The PDK used here is ASAP7 with modified .lib files: the timing, capacitance and power values were changed, while the .lef, .gds and wire RC files are unchanged. All results below are for the modified .lib, and differ from what the original PDK gives.

`config.mk`:
```
export PLATFORM = asap7
export DESIGN_NAME = count_pwm
export DESIGN_NICKNAME = d
export VERILOG_FILES = /design/src/rtl/count_pwm.sv
export SDC_FILE = /design/constraint.sdc
export NUM_CORES = 1
export LEC_CHECK = 0
export ABC_AREA = 1
export BC_NLDM_LIB_FILES = /design/modified/asap7sc7p5t_AO_RVT_FF_nldm_211120.lib /design/modified/asap7sc7p5t_INVBUF_RVT_FF_nldm_220122.lib /design/modified/asap7sc7p5t_OA_RVT_FF_nldm_211120.lib /design/modified/asap7sc7p5t_SIMPLE_RVT_FF_nldm_211120.lib /design/modified/asap7sc7p5t_SEQ_RVT_FF_nldm_220123.lib
export CAP_MARGIN = 20
export CORE_ASPECT_RATIO = 0.6
export CORE_MARGIN = 1.5
export CORE_UTILIZATION = 55
export CORNER = BC
export CTS_CLUSTER_DIAMETER = 30
export DETAILED_ROUTE_END_ITERATION = 12
export DONT_BUFFER_PORTS = 1
export PLACE_DENSITY = 0.76
export SETUP_SLACK_MARGIN = 40.0
export SKIP_LAST_GASP = 1
export SYNTH_ARGS = -nofsm -noshare
export SYNTH_HDL_FRONTEND = slang
export SYNTH_SLANG_ARGS = --single-unit
```
`constraint.sdc`:
```
# times in ps, capacitances in fF
create_clock -name clk -period 220 [get_ports clk]
set_input_delay 44 -clock clk [delete_from_list [all_inputs] [get_ports clk]]
set_output_delay 44 -clock clk [all_outputs]
set_load 3 [all_outputs]
```
`src/rtl/count_pwm.sv`:
```
// Double-buffered PWM driven by an 8-bit duty command, with programmable tick prescaler.
// Define PWM_COMP_OUT_EN to add the dead-time-protected complementary output pwm_n_out.
module count_pwm #(
  parameter int unsigned PRESCALE = 4,
  parameter int unsigned DEADTIME = 2
) (
  input  logic       clk,
  input  logic       rst,
  input  logic       enable,
  input  logic [7:0] duty_in,
  input  logic       duty_valid,
  output logic       pwm_out,
  output logic       period_start,
  output logic [7:0] duty_active
`ifdef PWM_COMP_OUT_EN
  ,
  output logic       pwm_n_out
`endif
);

  typedef enum logic [0:0] {StIdle, StRun} state_e;

  state_e      state_q, state_d;
  logic [7:0]  pending_q;
  logic [7:0]  phase_q, phase_d;
  logic [15:0] prescaler_q, prescaler_d;
  logic [7:0]  duty_active_d;
  logic        period_start_d;
  logic        pwm_raw_q, pwm_raw_d;
  logic [7:0]  load_val;
  logic        tick;

  always_comb begin
    // A strobe in the same cycle as a load wins over the buffered value.
    load_val       = duty_valid ? duty_in : pending_q;
    tick           = (prescaler_q == 16'(PRESCALE - 1));
    state_d        = state_q;
    phase_d        = phase_q;
    prescaler_d    = prescaler_q;
    duty_active_d  = duty_active;
    period_start_d = 1'b0;

    case (state_q)
      StIdle: begin
        phase_d       = 8'd0;
        prescaler_d   = 16'd0;
        duty_active_d = load_val;
        if (enable) begin
          state_d        = StRun;
          period_start_d = 1'b1;
        end
      end
      StRun: begin
        if (!enable) begin
          state_d     = StIdle;
          phase_d     = 8'd0;
          prescaler_d = 16'd0;
        end else begin
          prescaler_d = tick ? 16'd0 : prescaler_q + 16'd1;
          if (tick) begin
            phase_d = phase_q + 8'd1;
            if (phase_q == 8'hff) begin
              duty_active_d  = load_val;
              period_start_d = 1'b1;
            end
          end
        end
      end
      default: state_d = StIdle;
    endcase

    pwm_raw_d = (state_d == StRun) && (phase_d < duty_active_d);
  end

  always_ff @(posedge clk) begin
    if (rst) begin
      state_q      <= StIdle;
      pending_q    <= 8'd0;
      phase_q      <= 8'd0;
      prescaler_q  <= 16'd0;
      duty_active  <= 8'd0;
      period_start <= 1'b0;
      pwm_raw_q    <= 1'b0;
    end else begin
      state_q      <= state_d;
      if (duty_valid) pending_q <= duty_in;
      phase_q      <= phase_d;
      prescaler_q  <= prescaler_d;
      duty_active  <= duty_active_d;
      period_start <= period_start_d;
      pwm_raw_q    <= pwm_raw_d;
    end
  end

`ifdef PWM_COMP_OUT_EN
  localparam logic [3:0] DeadCnt = 4'(DEADTIME);

  logic       tgt_p_d, tgt_n_d, tgt_n_q;
  logic [3:0] cnt_p_q, cnt_n_q, cnt_p_d, cnt_n_d;

  // Each counter measures how long its target level has been held; an output
  // may rise only once its target has survived DEADTIME clocks.
  assign tgt_n_q = (state_q == StRun) && !pwm_raw_q;

  always_comb begin
    tgt_p_d = pwm_raw_d;
    tgt_n_d = (state_d == StRun) && !pwm_raw_d;
    cnt_p_d = 4'd0;
    cnt_n_d = 4'd0;
    if (tgt_p_d && pwm_raw_q) cnt_p_d = (cnt_p_q == DeadCnt) ? cnt_p_q : cnt_p_q + 4'd1;
    if (tgt_n_d && tgt_n_q)   cnt_n_d = (cnt_n_q == DeadCnt) ? cnt_n_q : cnt_n_q + 4'd1;
  end

  always_ff @(posedge clk) begin
    if (rst) begin
      cnt_p_q   <= 4'd0;
      cnt_n_q   <= 4'd0;
      pwm_out   <= 1'b0;
      pwm_n_out <= 1'b0;
    end else begin
      cnt_p_q   <= cnt_p_d;
      cnt_n_q   <= cnt_n_d;
      pwm_out   <= tgt_p_d && (cnt_p_d == DeadCnt);
      pwm_n_out <= tgt_n_d && (cnt_n_d == DeadCnt);
    end
  end
`else
  logic [3:0] unused_deadtime;
  assign unused_deadtime = 4'(DEADTIME);
  assign pwm_out         = pwm_raw_q;
`endif

endmodule
```
`asap7_excerpts/config.mk`:
```
# Excerpt of asap7/config.mk
# The design's config.mk overrides what is set with ?=.
export DONT_USE_CELLS          = *x1p*_ASAP7* *xp*_ASAP7*
export DONT_USE_CELLS          += SDF* ICG*
export MIN_ROUTING_LAYER       ?= M2
export MIN_CLK_ROUTING_LAYER   ?= M4
export MAX_ROUTING_LAYER       ?= M7
```
`asap7_excerpts/tech.lef`:
```
# Excerpt of asap7/lef/asap7_tech_1x_201209.lef
LAYER M2
  TYPE ROUTING ;
  DIRECTION HORIZONTAL ;
  WIDTH 0.018 ;
  PITCH 0.045 0.036 ;
END M2
LAYER M3
  TYPE ROUTING ;
  DIRECTION VERTICAL ;
  PITCH 0.036 ;
  WIDTH 0.018 ;
END M3
LAYER M4
  TYPE ROUTING ;
  DIRECTION HORIZONTAL ;
  PITCH 0.048 ;
  WIDTH 0.024 ;
END M4
LAYER M5
  TYPE ROUTING ;
  DIRECTION VERTICAL ;
  PITCH 0.048 ;
  WIDTH 0.024 ;
END M5
LAYER M6
  TYPE ROUTING ;
  DIRECTION HORIZONTAL ;
  PITCH 0.064 ;
  WIDTH 0.032 ;
END M6
LAYER M7
  TYPE ROUTING ;
  DIRECTION VERTICAL ;
  PITCH 0.064 ;
  WIDTH 0.032 ;
  TYPE ROUTING ;
  DIRECTION VERTICAL ;
END M7
# Excerpt of asap7/lef/asap7sc7p5t_28_R_1x_220121a.lef
SITE asap7sc7p5t
  CLASS CORE ;
  SIZE 0.054 BY 0.270 ;
END asap7sc7p5t
```
`asap7_excerpts/setRC.tcl`:
```
# Excerpt of asap7/setRC.tcl
# kohm/um and fF/um, for estimates until the routed wires are extracted.
set_layer_rc -layer M2 -resistance 4.62311E-02 -capacitance 1.84542E-01
set_layer_rc -layer M3 -resistance 3.63251E-02 -capacitance 1.53955E-01
set_layer_rc -layer M4 -resistance 2.03083E-02 -capacitance 1.89434E-01
set_layer_rc -layer M5 -resistance 1.93005E-02 -capacitance 1.71593E-01
set_layer_rc -layer M6 -resistance 1.18619E-02 -capacitance 1.76146E-01
set_layer_rc -layer M7 -resistance 1.25311E-02 -capacitance 1.47030E-01
set_wire_rc -signal -resistance 3.23151E-02 -capacitance 1.73323E-01
set_wire_rc -clock -resistance 5.13971E-02 -capacitance 1.44549E-01
```
`asap7_excerpts/modified/cells.lib`:
```
/* modified .lib (not the original values) */
/* Excerpt of the modified library that the flow read. It holds, for a selection of cell families,
   the type with the most instances after synthesis of run 1. Some cells of the worst setup path
   after synthesis of run 1 are included. Some of that path's arcs have their delay table, with only
   the index points near the path's slews and loads. The other tables are samples, cut to their
   first index points. All files have the units and conditions of the first. Other cells, attributes
   and tables are omitted. */
/* /design/modified/asap7sc7p5t_AO_RVT_FF_nldm_211120.lib (modified) */
library (asap7sc7p5t_AO_RVT_FF_nldm_211120) {
  delay_model : table_lookup;
  capacitive_load_unit (1,ff);
  leakage_power_unit : "1pW";
  time_unit : "1ps";
  voltage_unit : "1V";
  nom_voltage : 0.77;
  lu_table_template (delay_template_7x7_x1) {
    variable_1 : input_net_transition;
    variable_2 : total_output_net_capacitance;
  }
  cell (AOI21x1_ASAP7_75t_R) {
    area : 0.11664;
    leakage_power () {
      value : 104.222;
    }
    pin (Y) {
      direction : output;
      function : "(!A1 * !B) + (!A2 * !B)";
      timing () {
        related_pin : "A1";
        timing_sense : negative_unate;
        timing_type : combinational;
        cell_rise (delay_template_7x7_x1) {
          index_1 ("5, 10, 20");
          index_2 ("0.36, 0.72, 1.44");
          values ( \
            "7.16177, 8.40524, 10.7745", \
            "8.29002, 9.67238, 12.0827", \
            "9.83365, 11.4254, 14.2672" \
          );
        }
      }
    }
    pin (A1) {
      direction : input;
      capacitance : 1.10341;
    }
    pin (A2) {
      direction : input;
      capacitance : 0.969895;
    }
    pin (B) {
      direction : input;
      capacitance : 1.10504;
    }
  }
}
/* /design/modified/asap7sc7p5t_INVBUF_RVT_FF_nldm_220122.lib (modified) */
library (asap7sc7p5t_INVBUF_RVT_FF_nldm_211120) {
  lu_table_template (delay_template_7x7_x1) {
    variable_1 : input_net_transition;
    variable_2 : total_output_net_capacitance;
  }
  power_lut_template (power_template_7x7_x1) {
    variable_1 : input_transition_time;
    variable_2 : total_output_net_capacitance;
  }
  cell (BUFx6f_ASAP7_75t_R) {
    area : 0.1458;
    leakage_power () {
      value : 435.753;
    }
    pin (Y) {
      direction : output;
      function : "A";
      timing () {
        related_pin : "A";
        timing_sense : positive_unate;
        timing_type : combinational;
        cell_rise (delay_template_7x7_x1) {
          index_1 ("10, 20");
          index_2 ("2.88, 5.76, 11.52, 23.04");
          values ( \
            "14.0307, 15.8898, 19.093, 25.0253", \
            "16.8194, 18.7001, 21.9172, 27.8854" \
          );
        }
      }
    }
    pin (A) {
      direction : input;
      capacitance : 1.50647;
    }
  }
  cell (INVx1_ASAP7_75t_R) {
    area : 0.04374;
    leakage_power () {
      value : 71.4295;
    }
    pin (Y) {
      direction : output;
      function : "!A";
      internal_power () {
        related_pin : "A";
        rise_power (power_template_7x7_x1) {
          index_1 ("5, 10");
          index_2 ("0.72, 1.44");
          values ( \
            "0.088985, 0.0916463", \
            "0.0856773, 0.087279" \
          );
        }
      }
    }
    pin (A) {
      direction : input;
      capacitance : 0.60167;
    }
  }
  cell (INVx2_ASAP7_75t_R) {
    area : 0.05832;
    pin (Y) {
      direction : output;
      function : "!A";
      timing () {
        related_pin : "A";
        timing_sense : negative_unate;
        timing_type : combinational;
        cell_rise (delay_template_7x7_x1) {
          index_1 ("5, 10, 20, 40, 80");
          index_2 ("1.44, 2.88, 5.76");
          values ( \
            "5.18463, 7.24523, 11.3458", \
            "6.6541, 9.04103, 13.0702", \
            "8.75449, 11.9387, 16.7892", \
            "11.6367, 15.8482, 22.4297", \
            "15.6271, 21.3741, 30.1391" \
          );
        }
      }
    }
    pin (A) {
      direction : input;
      capacitance : 1.162;
    }
  }
}
/* /design/modified/asap7sc7p5t_OA_RVT_FF_nldm_211120.lib (modified) */
library (asap7sc7p5t_OA_RVT_FF_nldm_211120) {
  lu_table_template (delay_template_7x7_x1) {
    variable_1 : input_net_transition;
    variable_2 : total_output_net_capacitance;
  }
  cell (OAI21x1_ASAP7_75t_R) {
    area : 0.11664;
    leakage_power () {
      value : 209.706;
    }
    pin (Y) {
      direction : output;
      function : "(!A1 * !A2) + (!B)";
      timing () {
        related_pin : "A1";
        timing_sense : negative_unate;
        timing_type : combinational;
        cell_rise (delay_template_7x7_x1) {
          index_1 ("5, 10");
          index_2 ("1.44, 2.88, 5.76");
          values ( \
            "8.96764, 12.4522, 19.358", \
            "10.3545, 13.8497, 20.7274" \
          );
        }
      }
    }
    pin (A1) {
      direction : input;
      capacitance : 1.02854;
    }
    pin (A2) {
      direction : input;
      capacitance : 0.895504;
    }
    pin (B) {
      direction : input;
      capacitance : 1.14448;
    }
  }
}
/* /design/modified/asap7sc7p5t_SIMPLE_RVT_FF_nldm_211120.lib (modified) */
library (asap7sc7p5t_SIMPLE_RVT_FF_nldm_250407) {
  lu_table_template (delay_template_7x7) {
    variable_1 : input_net_transition;
    variable_2 : total_output_net_capacitance;
  }
  power_lut_template (power_template_7x7) {
    variable_1 : input_transition_time;
    variable_2 : total_output_net_capacitance;
  }
  cell (AND3x4_ASAP7_75t_R) {
    area : 0.20412;
    cell_leakage_power : 291.427;
    leakage_power () {
      value : 291.427;
    }
    pin (Y) {
      direction : output;
      function : "(A * B * C)";
      timing () {
        related_pin : "A";
        timing_sense : positive_unate;
        timing_type : combinational;
        cell_rise (delay_template_7x7) {
          index_1 ("5, 10, 20");
          index_2 ("2.88, 5.76, 11.52");
          values ( \
            "28.9269, 33.4441, 40.9431", \
            "31.0224, 35.5376, 43.0285", \
            "35.2572, 39.754, 47.2388" \
          );
        }
      }
    }
    pin (A) {
      direction : input;
      capacitance : 0.83565;
    }
    pin (B) {
      direction : input;
      capacitance : 0.801347;
    }
    pin (C) {
      direction : input;
      capacitance : 0.828666;
    }
  }
  cell (NAND2x1_ASAP7_75t_R) {
    area : 0.08748;
    cell_leakage_power : 128.52;
    leakage_power () {
      value : 128.52;
    }
    pin (Y) {
      direction : output;
      function : "(!A) + (!B)";
      timing () {
        related_pin : "B";
        timing_sense : negative_unate;
        timing_type : combinational;
        cell_rise (delay_template_7x7) {
          index_1 ("5, 10, 20, 40");
          index_2 ("0.72, 1.44, 2.88");
          values ( \
            "5.23287, 6.98216, 10.3128", \
            "6.55525, 8.32977, 11.6678", \
            "8.43881, 10.7856, 14.5024", \
            "11.1969, 14.2716, 19.1511" \
          );
        }
      }
      internal_power () {
        related_pin : "B";
        rise_power (power_template_7x7) {
          index_1 ("5, 10");
          index_2 ("0.72, 1.44");
          values ( \
            "0.183884, 0.201045", \
            "0.167713, 0.182602" \
          );
        }
      }
    }
    pin (A) {
      direction : input;
      capacitance : 0.949502;
    }
    pin (B) {
      direction : input;
      capacitance : 0.950884;
    }
  }
  cell (NOR2x1_ASAP7_75t_R) {
    area : 0.08748;
    cell_leakage_power : 106.884;
    leakage_power () {
      value : 106.884;
    }
    pin (Y) {
      direction : output;
      function : "(!A * !B)";
    }
    pin (A) {
      direction : input;
      capacitance : 0.860658;
    }
    pin (B) {
      direction : input;
      capacitance : 0.87231;
    }
  }
  cell (NOR2x2_ASAP7_75t_R) {
    area : 0.1458;
    pin (Y) {
      direction : output;
      function : "(!A * !B)";
      timing () {
        related_pin : "A";
        timing_sense : negative_unate;
        timing_type : combinational;
        cell_rise (delay_template_7x7) {
          index_1 ("5, 10");
          index_2 ("1.44, 2.88, 5.76");
          values ( \
            "9.97136, 12.7865, 18.2834", \
            "11.726, 14.6391, 20.1695" \
          );
        }
      }
    }
    pin (A) {
      direction : input;
      capacitance : 1.66556;
    }
    pin (B) {
      direction : input;
      capacitance : 1.759;
    }
  }
  cell (OR2x2_ASAP7_75t_R) {
    area : 0.08748;
    pin (Y) {
      direction : output;
      function : "(A) + (B)";
      timing () {
        related_pin : "B";
        timing_sense : positive_unate;
        timing_type : combinational;
        cell_fall (delay_template_7x7) {
          index_1 ("10, 20");
          index_2 ("1.44, 2.88");
          values ( \
            "17.0071, 19.3606", \
            "19.9151, 22.2555" \
          );
        }
      }
    }
    pin (A) {
      direction : input;
      capacitance : 0.459295;
    }
    pin (B) {
      direction : input;
      capacitance : 0.457634;
    }
  }
  cell (OR4x1_ASAP7_75t_R) {
    area : 0.10206;
    cell_leakage_power : 112.679;
    leakage_power () {
      value : 112.679;
    }
    pin (Y) {
      direction : output;
      function : "(A) + (B) + (C) + (D)";
    }
    pin (A) {
      direction : input;
      capacitance : 0.525544;
    }
    pin (B) {
      direction : input;
      capacitance : 0.490916;
    }
    pin (C) {
      direction : input;
      capacitance : 0.489867;
    }
    pin (D) {
      direction : input;
      capacitance : 0.504354;
    }
  }
  cell (XOR2x2_ASAP7_75t_R) {
    area : 0.16038;
    cell_leakage_power : 227.117;
    leakage_power () {
      value : 227.117;
    }
    pin (Y) {
      direction : output;
      function : "(A * !B) + (!A * B)";
      timing () {
        related_pin : "A";
        timing_sense : non_unate;
        timing_type : combinational;
        cell_rise (delay_template_7x7) {
          index_1 ("5, 10, 20");
          index_2 ("1.44, 2.88, 5.76");
          values ( \
            "32.8593, 36.5368, 42.797", \
            "34.9465, 38.6299, 44.8889", \
            "38.5766, 42.2631, 48.526" \
          );
        }
      }
    }
    pin (A) {
      direction : input;
      capacitance : 0.995826;
    }
    pin (B) {
      direction : input;
      capacitance : 1.08174;
    }
  }
}
/* /design/modified/asap7sc7p5t_SEQ_RVT_FF_nldm_220123.lib (modified) */
library (asap7sc7p5t_SEQ_RVT_FF_nldm_220123) {
  lu_table_template (delay_template_7x7) {
    variable_1 : input_net_transition;
    variable_2 : total_output_net_capacitance;
  }
  power_lut_template (passive_power_template_7x1) {
    variable_1 : input_transition_time;
  }
  cell (DFFHQNx1_ASAP7_75t_R) {
    area : 0.2916;
    leakage_power () {
      value : 171.796;
    }
    pin (QN) {
      direction : output;
      function : "IQN";
      timing () {
        related_pin : "CLK";
        timing_sense : non_unate;
        timing_type : rising_edge;
        cell_fall (delay_template_7x7) {
          index_1 ("5, 10, 20");
          index_2 ("2.88, 5.76");
          values ( \
            "35.7463, 43.3659", \
            "37.0617, 44.6804", \
            "39.3922, 47.0134" \
          );
        }
      }
    }
    pin (CLK) {
      direction : input;
      capacitance : 0.396728;
      internal_power () {
        when : "(!D * !QN)";
        fall_power (passive_power_template_7x1) {
          index_1 ("5, 10, 20");
          values ( \
            "0.576651, 0.571996, 0.567854" \
          );
        }
      }
    }
    pin (D) {
      direction : input;
      capacitance : 0.472226;
    }
    ff (IQN,IQNN) {
      clocked_on : "CLK";
      next_state : "!D";
    }
  }
}
```
Results with the modified .lib:
Cells and area after synthesis of run 1, for the excerpt's cell types
{ "synth_cells_by_type": {"columns": ["cell_type", "count", "total_area_um2"], "rows": [
  ["NAND2x1", 124, 10.848],
  ["INVx1", 89, 3.893],
  ["DFFHQNx1", 43, 12.539],
  ["NOR2x1", 27, 2.362],
  ["OAI21x1", 24, 2.799],
  ["AND3x4", 7, 1.429],
  ["AOI21x1", 7, 0.816],
  ["NOR2x2", 6, 0.875],
  ["BUFx6f", 4, 0.583],
  ["OR4x1", 4, 0.408],
  ["OR2x2", 4, 0.350],
  ["INVx2", 4, 0.233],
  ["XOR2x2", 1, 0.160],
  ["types not in the excerpt (17)", 74, 9.623],
  ["total", 418, 46.918]
]} }

Worst setup path after synthesis of run 1, arc by arc
No wires, ideal clock.
{ "synth_path_start": {"path_kind": "register to register", "launch_clk_at_ps": 0.0} }
{ "synth_path_arcs": {"columns": ["cell_type", "pins", "edges", "input_transition_ps", "load_cap_fF", "arc_delay_ps", "t_out_ps"], "rows": [
  ["DFFHQNx1", "CLK -> QN", "rise -> fall", 0.0, 3.10, 35.0, 35.0],
  ["INVx2", "A -> Y", "fall -> rise", 22.2, 4.26, 14.8, 49.8],
  ["NAND2x1", "A -> Y", "rise -> fall", 18.7, 3.06, 11.0, 60.8],
  ["OR2x2", "B -> Y", "fall -> fall", 15.0, 1.67, 18.8, 79.6],
  ["NOR2x2", "A -> Y", "fall -> rise", 8.3, 1.85, 11.9, 91.5],
  ["INVx1", "A -> Y", "rise -> fall", 16.6, 1.02, 8.4, 99.9],
  ["OAI21x1", "A1 -> Y", "fall -> rise", 9.9, 2.29, 12.4, 112.3],
  ["BUFx6f", "A -> Y", "rise -> rise", 19.8, 10.71, 21.4, 133.7],
  ["INVx2", "A -> Y", "rise -> fall", 15.8, 1.90, 7.7, 141.4],
  ["NAND2x1", "B -> Y", "fall -> rise", 9.0, 2.17, 9.7, 151.1],
  ["NAND2x1", "B -> Y", "rise -> fall", 17.5, 2.29, 9.8, 160.9],
  ["NAND2x1", "B -> Y", "fall -> rise", 13.0, 0.95, 7.7, 168.7],
  ["NAND2x1", "B -> Y", "rise -> fall", 10.2, 0.92, 5.7, 174.3],
  ["NAND2x1", "A -> Y", "fall -> rise", 6.9, 0.83, 7.3, 181.7],
  ["NOR2x1", "A -> Y", "rise -> fall", 8.7, 0.95, 12.6, 194.3],
  ["NAND2x1", "B -> Y", "fall -> rise", 14.1, 0.95, 8.0, 202.3],
  ["NAND2x1", "B -> Y", "rise -> fall", 9.6, 1.16, 6.1, 208.3],
  ["INVx2", "A -> Y", "fall -> rise", 7.6, 0.47, 4.4, 212.8]
]} }
{ "synth_capture": {"arrival_time_ps": 212.8, "t_required_ps": 207.3, "slack_ps": -5.5} }

Results with the modified .lib:
==> results.tsv, run 1 <==
metric	value	unit
status	complete, but fails checks	
failed_checks	setup timing	
place_ws	-12.13	ps
seqCellArea	12.64	um^2
final_max_slew_viol_count	0	
p_leak	73.85	nW
peakVddDrop	2.630	mV
layout.nets	507	
final-hold-violation-count	0	
grt_pass1_wl	1.415	mm
crit_chain	NOR2x2, NAND3x1, NOR2x2, INVx2, OAI21x1, BUFx6f, NAND2x1, OAI21x1, NAND2x1, NAND2x1, NAND2x1, NOR2x1, NAND2x1, NAND2x1, INVx2	
synth-async-reset-ratio	0	%
hpwl	685.4	um
fmax	4.303	GHz
ys.flop_type	DFFHQNx1	
crit_arrival	274	ps
first_pass_iters	3	
grt_max_degree	17	
worstMarginPinSlew	48.51	ps
root_buffer	BUFx4	
start_util	56.26	%
portBuffers	0	
min_path_type	primary input to register	
grt_usage	7.285	%
final_util	68.27	%
critPathMaxStageDelay	42	ps
wl_per_cell	1.622	um
synth.area.top_cells	DFFHQNx1 27%, NAND2x1 23%, NAND3x1 11%, INVx1 8.3%, OAI21x1 6.0%	
drt_iter0_drc	52	
postPlaceCellArea	53.28	um^2
cts_buffers	5	
synth.most_common_cell	NAND2x1	
synth_common_cells	124 x NAND2x1, 89 x INVx1, 43 x DFFHQNx1	
ys_warn_count	1	
placementRows	26	
core-area	83.40	um^2
postSynthAreaPerCell	0.1122	um^2
fin_crit	232.4	ps
cts.htree.levels	2	
layout-drive-gt1-share	34.88	%
overflow	0	
synth_cell_types	30	
cts_tree	built	
critical_path_peak_fanout	8	
power_density	7993	mW/mm^2
die_area	151.5	um^2
finalWirelength	889	um
rsz0062_at_grt	yes	
yosysSeqAreaShare	26.72	%
setup_viol	1	
die_width	14.92	um
ios	22	
synth_area	46.92	um^2
synthCells	418	
clockBufferDepth	2	
grt_pass1_vias	3060	
hold_ws	5.402	ps
vias	3327	
clock_latency	48	ps
remaining_drc_errors	0	
postRouteAntennaNets	0	
nFillCells	407	
final_area	56.93	um^2
critPathCaptureType	register	
relSlewSlack	84.84	%
synth.top_cell.area_share	26.72	%
syn_to_final_growth	21.35	%
viasPerCell	6.071	
clk_pin_slew_worst_paths	20	ps
cap_violations	0	
fin_crit_sh	105.6	%
multi_input_area	29.90	um^2
synth_nets	430	
crit_required	261	ps
startpoint_type	register	
crit_slowest_cell	DFFHQNx1	
gp_congestion	0.5441	
crit_top_cell	NAND2x1	
fp.dieH	10.15	um
worstSetupPathType	register to register	
antenna_cells	0	
synth_area_leader_cell	DFFHQNx1	
cts.sinks	43	
skew	3.086	ps
power.total	0.4551	mW
setup_slack	-12.41	ps
ys_ff_latch	43	
final timing paths:
check | end | start | cells after the start | slack, ps
hold reg to reg | pending_q[1] | pending_q[1] | 2 | 45
hold / removal | state_q | rst | 3 | 5
setup / recovery | pwm_out | phase_q[1] | 15 | -12
setup reg to reg | pwm_out | phase_q[1] | 15 | -12
timing repair:
action                     in CTS  in global routing
resized for setup              17                 14
setup endpoints to repair      28                 30
pin swaps                      17                 18
setup buffers                   7                  6
hold endpoints to repair       13                  0
gates cloned                    1                  1
hold buffers                    3                  0
state kept, by name, indices dropped and copies added (netlist names):
signal / cells
period_start: 1
state_q: 1
pwm_out: 1
prescaler_q: 16
duty_active: 8
pending_q: 8
phase_q: 8
power breakdown:
| group | total (mW) | leakage, nW | internal [mW] | switching (mW) |
|---|---|---|---|---|
| combinational | 0.0785 | 64.4 | 0.0257 | 0.0528 |
| sequential | 0.243 | 8.38 | 0.238 | 0.00446 |
| clock | 0.134 | 1.05 | 0.0416 | 0.0922 |
| total | 0.455 | 73.9 | 0.306 | 0.149 |
area by class of cell:
cell class,instances,area share (%)
clock inverter,2,0.2817
sequential,43,22.20
timing repair buffer,79,12.65
inverter,99,8.425
timing repair inverter,1,0.1536
tap,52,2.663
clock buffer,6,1.101
multi-input combinational,266,52.52
stage by stage:
stage / std cells / TNS, ps
final: 548 / -12.41
after global routing: 548 / -54.47
after detailed placement: 522 / -24.40
after CTS: 541 / -7.556
after floorplan: 418 / -13.50
after global placement: 522 / -10.40
layer usage:
| metal | GRT usage (%) | share of wire (%) | wire (um) | up-vias |
|---|---|---|---|---|
| M7 | 0 | 0 | 0 | - |
| M6 | 0 | 0 | 0 | 0 |
| M5 | 1.950 | 3.3 | 29 | 0 |
| M4 | 2.588 | 11 | 102 | 21 |
| M3 | 12.18 | 41 | 368 | 156 |
| M2 | 18.80 | 44 | 388 | 1751 |
| M1 | - | - | - | 1399 |
critical path, delay by kind of cell (launching register included):
family          cells  cell delay [ps]
simple gates       10              113
flops               1               42
compound gates      2               27
buf+inv             3               36
cell families (layout without fill, tap and decap cells):
group	after synthesis	in the layout	share of synthesized area (%)
and+or+nand+nor	223	223	50.31
buffers and inverters	109	187	12.49
DFF	43	43	26.72
AOI/OAI and AO/OA	42	42	10.13
xor gates and xnor gates	1	1	0.3418
layout by cell type (no fill, tap or decap), types with 2 or more instances in the layout:
cell type,netlist,layout
NAND3x1,31,28
DFFHQNx1,43,36
AND3x2,2,2
BUFx6f,4,6
INVx4,2,4
BUFx2,4,4
OA21x2,8,8
OR4x1,4,4
BUFx3,1,69
DFFHQNx2,0,7
OR4x2,2,2
AND2x2,3,2
NAND3x2,0,3
OR2x2,4,4
INVx1,89,81
AND3x4,7,7
INVx3,3,4
INVx2,4,11
OR5x1,2,2
NAND2x1,124,111
NOR2x2,6,9
BUFx4,0,5
OAI21x1,24,24
AO21x1,2,2
OR3x1,2,2
NOR2x1,27,24
NAND2x2,8,21
AOI21x1,7,7
(Power assumes the default switching activity.)
==> run 2: changes to the inputs <==
==> constraint.sdc (replaced) <==
# times in ps, capacitances in fF
create_clock -name clk -period 200 [get_ports clk]
set_input_delay 40 -clock clk [delete_from_list [all_inputs] [get_ports clk]]
set_output_delay 40 -clock clk [all_outputs]
set_load 3 [all_outputs]
Results with the modified .lib:
==> results.tsv, run 2 (same netlist as run 1, synthesis figures left out) <==
metric	value	unit	change
worstMarginPinSlew	51.83	ps	was 48.51 ps
cts_tree	built		unchanged
cp.depth	15		unchanged
clk_pin_slew_worst_paths	20	ps	about the same
critPathTopFamily	simple AND/OR/NAND/NOR gates		unchanged
ios	22		unchanged
drt_iter0_drc	38		was 52
worstSetupPathType	register to register		unchanged
setup_viol	17		was 1
layout-drive-gt1-share	37.45	%	was 34.88%
r2r-start	phase_q[1]		unchanged
critical_path_peak_fanout	8		unchanged
critPathMaxStageDelay	41	ps	was 42 ps
startpoint_type	register		unchanged
grt_max_degree	17		unchanged
fin_crit_sh	114.9	%	was 105.6%
place_ws	-30.77	ps	was -12.13 ps
final_area	58.38	um^2	was 56.93 um^2
critPathCaptureType	register		unchanged
crit_chain	NOR2x2, NAND3x1, NOR2x2, INVx2, OAI21x1, BUFx6f, NAND2x1, NAND2x2, NAND2x1, NAND2x1, NAND2x1, NOR2x1, NAND2x1, NAND2x1, INVx2		was NOR2x2, NAND3x1, NOR2x2, INVx2, OAI21x1, BUFx6f, NAND2x1, OAI21x1, NAND2x1, NAND2x1, NAND2x1, NOR2x1, NAND2x1, NAND2x1, INVx2
fin_cells	562		was 548
grt_pass1_vias	3287		was 3060
cts_buffers	5		unchanged
regMostFlops	prescaler_q		unchanged
peakVddDrop	3.101	mV	was 2.630 mV
r2r_slack	-30	ps	was -12 ps
crit_arrival	271	ps	was 274 ps
layout_common_cells	109 x NAND2x1, 80 x INVx1, 80 x BUFx3		was 111 x NAND2x1, 81 x INVx1, 69 x BUFx3
layout.nets	521		was 507
postPlaceCellArea	55.08	um^2	was 53.28 um^2
fp.dieH	10.15	um	unchanged
skew	3.118	ps	was 3.086 ps
r2r_cells	15		unchanged
endpoint	pwm_out		unchanged
multi_input_area	29.93	um^2	was 29.90 um^2
cap_violations	0		unchanged
nFillCells	433		was 407
crit_buf_inv	3		unchanged
clock_latency	48	ps	about the same
final_common_cell	NAND2x1		unchanged
portBuffers	0		unchanged
overflow	0		unchanged
failed_checks	setup timing		unchanged
relSlewSlack	83.80	%	was 84.84%
crit_required	241	ps	was 261 ps
cts.htree.levels	2		unchanged
placementRows	26		unchanged
vias	3384		was 3327
postRouteAntennaNets	0		unchanged
grt_usage	7.504	%	was 7.285%
grt_pass1_wl	1.464	mm	was 1.415 mm
finalWirelength	888	um	was 889 um
final_max_slew_viol_count	0		unchanged
status	complete, but fails checks		unchanged
die_area	151.5	um^2	unchanged
reg2reg_to	pwm_out		unchanged
clockBufferDepth	2		unchanged
antenna_cells	0		unchanged
wl_per_cell	1.580	um	was 1.622 um
hpwl	709.3	um	was 685.4 um
largest_reg_flops	16		unchanged
rsz0062_at_grt	yes		unchanged
fmax	4.351	GHz	was 4.303 GHz
placed_cells_incl_taps	541		was 522
min_path_type	primary input to register		unchanged
core-area	83.40	um^2	unchanged
power_density	8401	mW/mm^2	was 7993 mW/mm^2
gp_congestion	0.5514		was 0.5441
p_leak	77.16	nW	was 73.85 nW
start_util	56.26	%	unchanged
first_pass_iters	4		was 3
die_width	14.92	um	unchanged
fin_crit	229.9	ps	was 232.4 ps
crit_slowest_cell	DFFHQNx1		unchanged
setup_slack	-29.85	ps	was -12.41 ps
viasPerCell	6.021		was 6.071
final-hold-violation-count	0		unchanged
remaining_drc_errors	0		unchanged
crit_top_cell	NAND2x1		unchanged
seqCellArea	12.66	um^2	was 12.64 um^2
root_buffer	BUFx4		unchanged
worstSetupStartpoint	phase_q[1]		unchanged
syn_to_final_growth	24.43	%	was 21.35%
cts.sinks	43		unchanged
==> run 2: worst min-delay path by stage <==
stage | startpoint | end | slack [ps] | cells past startpoint
after floorplan | prescaler_q[11] | prescaler_q[11] | 39 | 1
after global placement | rst | duty_active[1] | 41 | 1
after detailed placement | rst | duty_active[1] | 41 | 1
after CTS | duty_valid | pending_q[0] | 3 | 2
after global routing | duty_valid | pending_q[1] | 5 | 2
final | duty_valid | pending_q[1] | 4 | 2
==> run 2: what timing repair did <==
item	CTS	global route
gates resized for setup	23	9
cloned	1	1
endpoints found under the setup margin	33	33
pin swaps	26	14
hold buffers	2	0
setup buffers	6	3
endpoints found under the hold margin	14	0
==> run 2: per-layer routing <==
metal | up-vias | global-route usage (%) | wire length, um
M2 | 1782 | 18.93 | 400
M6 | 0 | 0 | 0
M5 | 0 | 1.611 | 27
M7 | - | 0 | 0
M4 | 21 | 2.230 | 89
M3 | 152 | 13.55 | 371
M1 | 1429 | - | -
==> run 2: through the flow <==
step	utilization, %	hold slack [ps]	setup TNS [ps]	power (mW)
finish	70.00	4.388	-326.4	0.4905
global route	70.00	5.038	-458.7	0.5052
CTS	68.86	3.321	-220.3	0.4880
detailed placement	66.05	41.06	-309.4	0.3574
global placement	66.05	41.15	-278.9	0.3561
floorplan	-	39.48	-255.0	0.3483
==> run 2: area by class of cell <==
type | count | area share [%]
Timing Repair Buffer | 93 | 14.86
Multi-Input combinational cell | 266 | 51.27
Timing Repair inverter | 1 | 0.1499
Inverter | 99 | 8.267
Clock inverter | 3 | 0.2997
Tap cell | 52 | 2.597
Sequential cell | 43 | 21.68
Clock buffer | 5 | 0.8741
==> run 2: worst register-to-register path: cells and delay by family, from the launching register on <==
| kind | cells | stage delay [ps] |
|---|---|---|
| AND/OR/NAND/NOR | 11 | 135 |
| flip-flops | 1 | 41 |
| buffers and inverters | 3 | 35 |
| AO/OA/AOI/OAI | 1 | 13 |
==> run 2: report_power, final <==
| group | internal, mW | switching (mW) | total, mW |
|---|---|---|---|
| logic | 0.0296 | 0.0585 | 0.0882 |
| registers | 0.262 | 0.00444 | 0.267 |
| clock network | 0.0372 | 0.0985 | 0.136 |
==> run 3: changes to the inputs <==
--- a/config.mk
+++ b/config.mk
@@ -16,7 +16,7 @@
 export DETAILED_ROUTE_END_ITERATION = 12
 export DONT_BUFFER_PORTS = 1
 export PLACE_DENSITY = 0.76
-export SETUP_SLACK_MARGIN = 40.0
+export SETUP_SLACK_MARGIN = 10.0
 export SKIP_LAST_GASP = 1
 export SYNTH_ARGS = -nofsm -noshare
 export SYNTH_HDL_FRONTEND = slang
Results with the modified .lib:
==> results.tsv, run 3 (same netlist as run 1, synthesis figures left out) <==
metric	value	unit	change
placed_cells_incl_taps	538		was 541
wl_per_cell	1.567	um	was 1.580 um
rsz0062_at_grt	yes		unchanged
ios	22		unchanged
fin_crit_sh	114.5	%	was 114.9%
layout_common_cells	112 x NAND2x1, 82 x INVx1, 82 x BUFx3		was 109 x NAND2x1, 80 x INVx1, 80 x BUFx3
start_util	56.26	%	unchanged
portBuffers	0		unchanged
final_util	69.58	%	was 70.00%
syn_to_final_growth	23.68	%	was 24.43%
nFillCells	394		was 433
min_path_type	primary input to register		unchanged
remaining_drc_errors	0		unchanged
placementRows	26		unchanged
final_common_cell	NAND2x1		unchanged
p_leak	76.34	nW	was 77.16 nW
core-area	83.40	um^2	unchanged
worstSetupPathType	register to register		unchanged
clock_latency	49	ps	was 48 ps
finalWirelength	879	um	was 888 um
worstMarginPinSlew	49.24	ps	was 51.83 ps
crit_arrival	270	ps	was 271 ps
cts_buffers	5		unchanged
gp_congestion	0.5419		was 0.5514
relSlewSlack	84.61	%	was 83.80%
postRouteAntennaNets	0		unchanged
final_max_slew_viol_count	0		unchanged
clockBufferDepth	2		unchanged
failed_checks	setup timing		unchanged
grt_pass1_wl	1.411	mm	was 1.464 mm
critPathTopFamily	simple AND/OR/NAND/NOR gates		unchanged
grt_usage	7.204	%	was 7.504%
grt_pass1_vias	3094		was 3287
vias	3389		was 3384
cap_violations	0		unchanged
hpwl	684	um	was 709.3 um
overflow	0		unchanged
setup_viol	17		unchanged
crit_chain	NOR2x2, NAND3x1, NOR2x2, INVx2, OAI21x1, BUFx6f, NAND2x1, OAI21x1, NAND2x1, NAND2x1, NAND2x1, NOR2x1, NAND2x1, NAND2x1, INVx2		was NOR2x2, NAND3x1, NOR2x2, INVx2, OAI21x1, BUFx6f, NAND2x1, NAND2x2, NAND2x1, NAND2x1, NAND2x1, NOR2x1, NAND2x1, NAND2x1, INVx2
setup_slack	-29.05	ps	was -29.85 ps
first_pass_iters	4		unchanged
crit_buf_inv	3		unchanged
regMostFlops	prescaler_q		unchanged
final-hold-violation-count	0		unchanged
antenna_cells	0		unchanged
cts_tree	built		unchanged
crit_slowest_cell	DFFHQNx1		unchanged
drt_iter0_drc	74		was 38
die_width	14.92	um	unchanged
viasPerCell	6.041		was 6.021
postPlaceCellArea	54.68	um^2	was 55.08 um^2
hold_ws	3.493	ps	was 4.388 ps
cts.htree.levels	2		unchanged
critPathMaxStageDelay	41	ps	about the same
crit_top_cell	NAND2x1		unchanged
layout-drive-gt1-share	35.36	%	was 37.45%
final_area	58.03	um^2	was 58.38 um^2
layout.nets	520		was 521
place_ws	-30.18	ps	was -30.77 ps
die_area	151.5	um^2	unchanged
critPathCaptureType	register		unchanged
fin_tns_setup	-266.4	ps	was -326.4 ps
grt_max_degree	17		unchanged
fp.dieH	10.15	um	unchanged
skew	3.930	ps	was 3.118 ps
cts.sinks	43		unchanged
fin_crit	229.1	ps	was 229.9 ps
crit_required	241	ps	about the same
critical_path_peak_fanout	8		unchanged
root_buffer	BUFx4		unchanged
fmax	4.366	GHz	was 4.351 GHz
fin_cells	561		was 562
power_density	9043	mW/mm^2	was 8401 mW/mm^2
status	complete, but fails checks		unchanged
peakVddDrop	2.956	mV	was 3.101 mV
clk_pin_slew_worst_paths	20	ps	about the same
startpoint_type	register		unchanged
largest_reg_flops	16		unchanged
power.total	0.5248	mW	was 0.4905 mW
==> run 3: worst reg2reg max path, stage delays in order, from the launching register on <==
cell      delay, ps
DFFHQNx1         41
NOR2x2           24
NAND3x1          16
NOR2x2           16
INVx2             8
OAI21x1          13
BUFx6f           23
NAND2x1          14
OAI21x1          12
NAND2x1          10
NAND2x1           7
NAND2x1           7
NOR2x1           14
NAND2x1           8
NAND2x1           6
INVx2             5
==> run 3: area by class of cell <==
type / instances / area, um^2 / area share (%)
Tap cell: 52 / 1.516 / 2.613
Sequential cell: 43 / 12.61 / 21.73
Timing Repair Buffer: 92 / 8.413 / 14.50
Clock inverter: 1 / 0.04374 / 0.07538
Timing Repair inverter: 1 / 0.08748 / 0.1508
Clock buffer: 7 / 0.9769 / 1.683
Inverter: 99 / 4.797 / 8.266
Multi-Input combinational cell: 266 / 29.58 / 50.98
==> run 3: power by group <==
group          switching (mW)  internal, mW
Sequential            0.00469         0.262
Combinational          0.0587        0.0298
Clock                  0.0964        0.0730
Total                   0.160         0.365
==> run 3: path summary, 6_finish.rpt <==
path / startpoint / depth (start not counted) / end / slack (ps)
setup / recovery: phase_q[1] / 15 / pwm_out / -29
setup reg to reg: phase_q[1] / 15 / pwm_out / -29
hold / removal: rst / 3 / state_q / 3
hold reg to reg: pending_q[1] / 2 / pending_q[1] / 45
==> run 3: layer usage <==
metal / vias to the layer above / share of wire, % / wire [um] / track usage, %
M7: - / 0 / 0 / 0
M6: 0 / 0 / 0 / 0
M5: 0 / 2.5 / 22 / 1.187
M4: 23 / 13 / 116 / 2.383
M3: 181 / 42 / 368 / 12.70
M2: 1758 / 42 / 371 / 18.61
M1: 1427 / - / - / -
==> run 3: what timing repair did <==
item | CTS | global route
pin swaps | 21 | 18
setup buffers | 6 | 7
gates resized for setup | 18 | 9
hold buffers | 2 | 0
setup endpoints to repair | 26 | 31
hold endpoints to repair | 14 | 0
cloned | 2 | 0
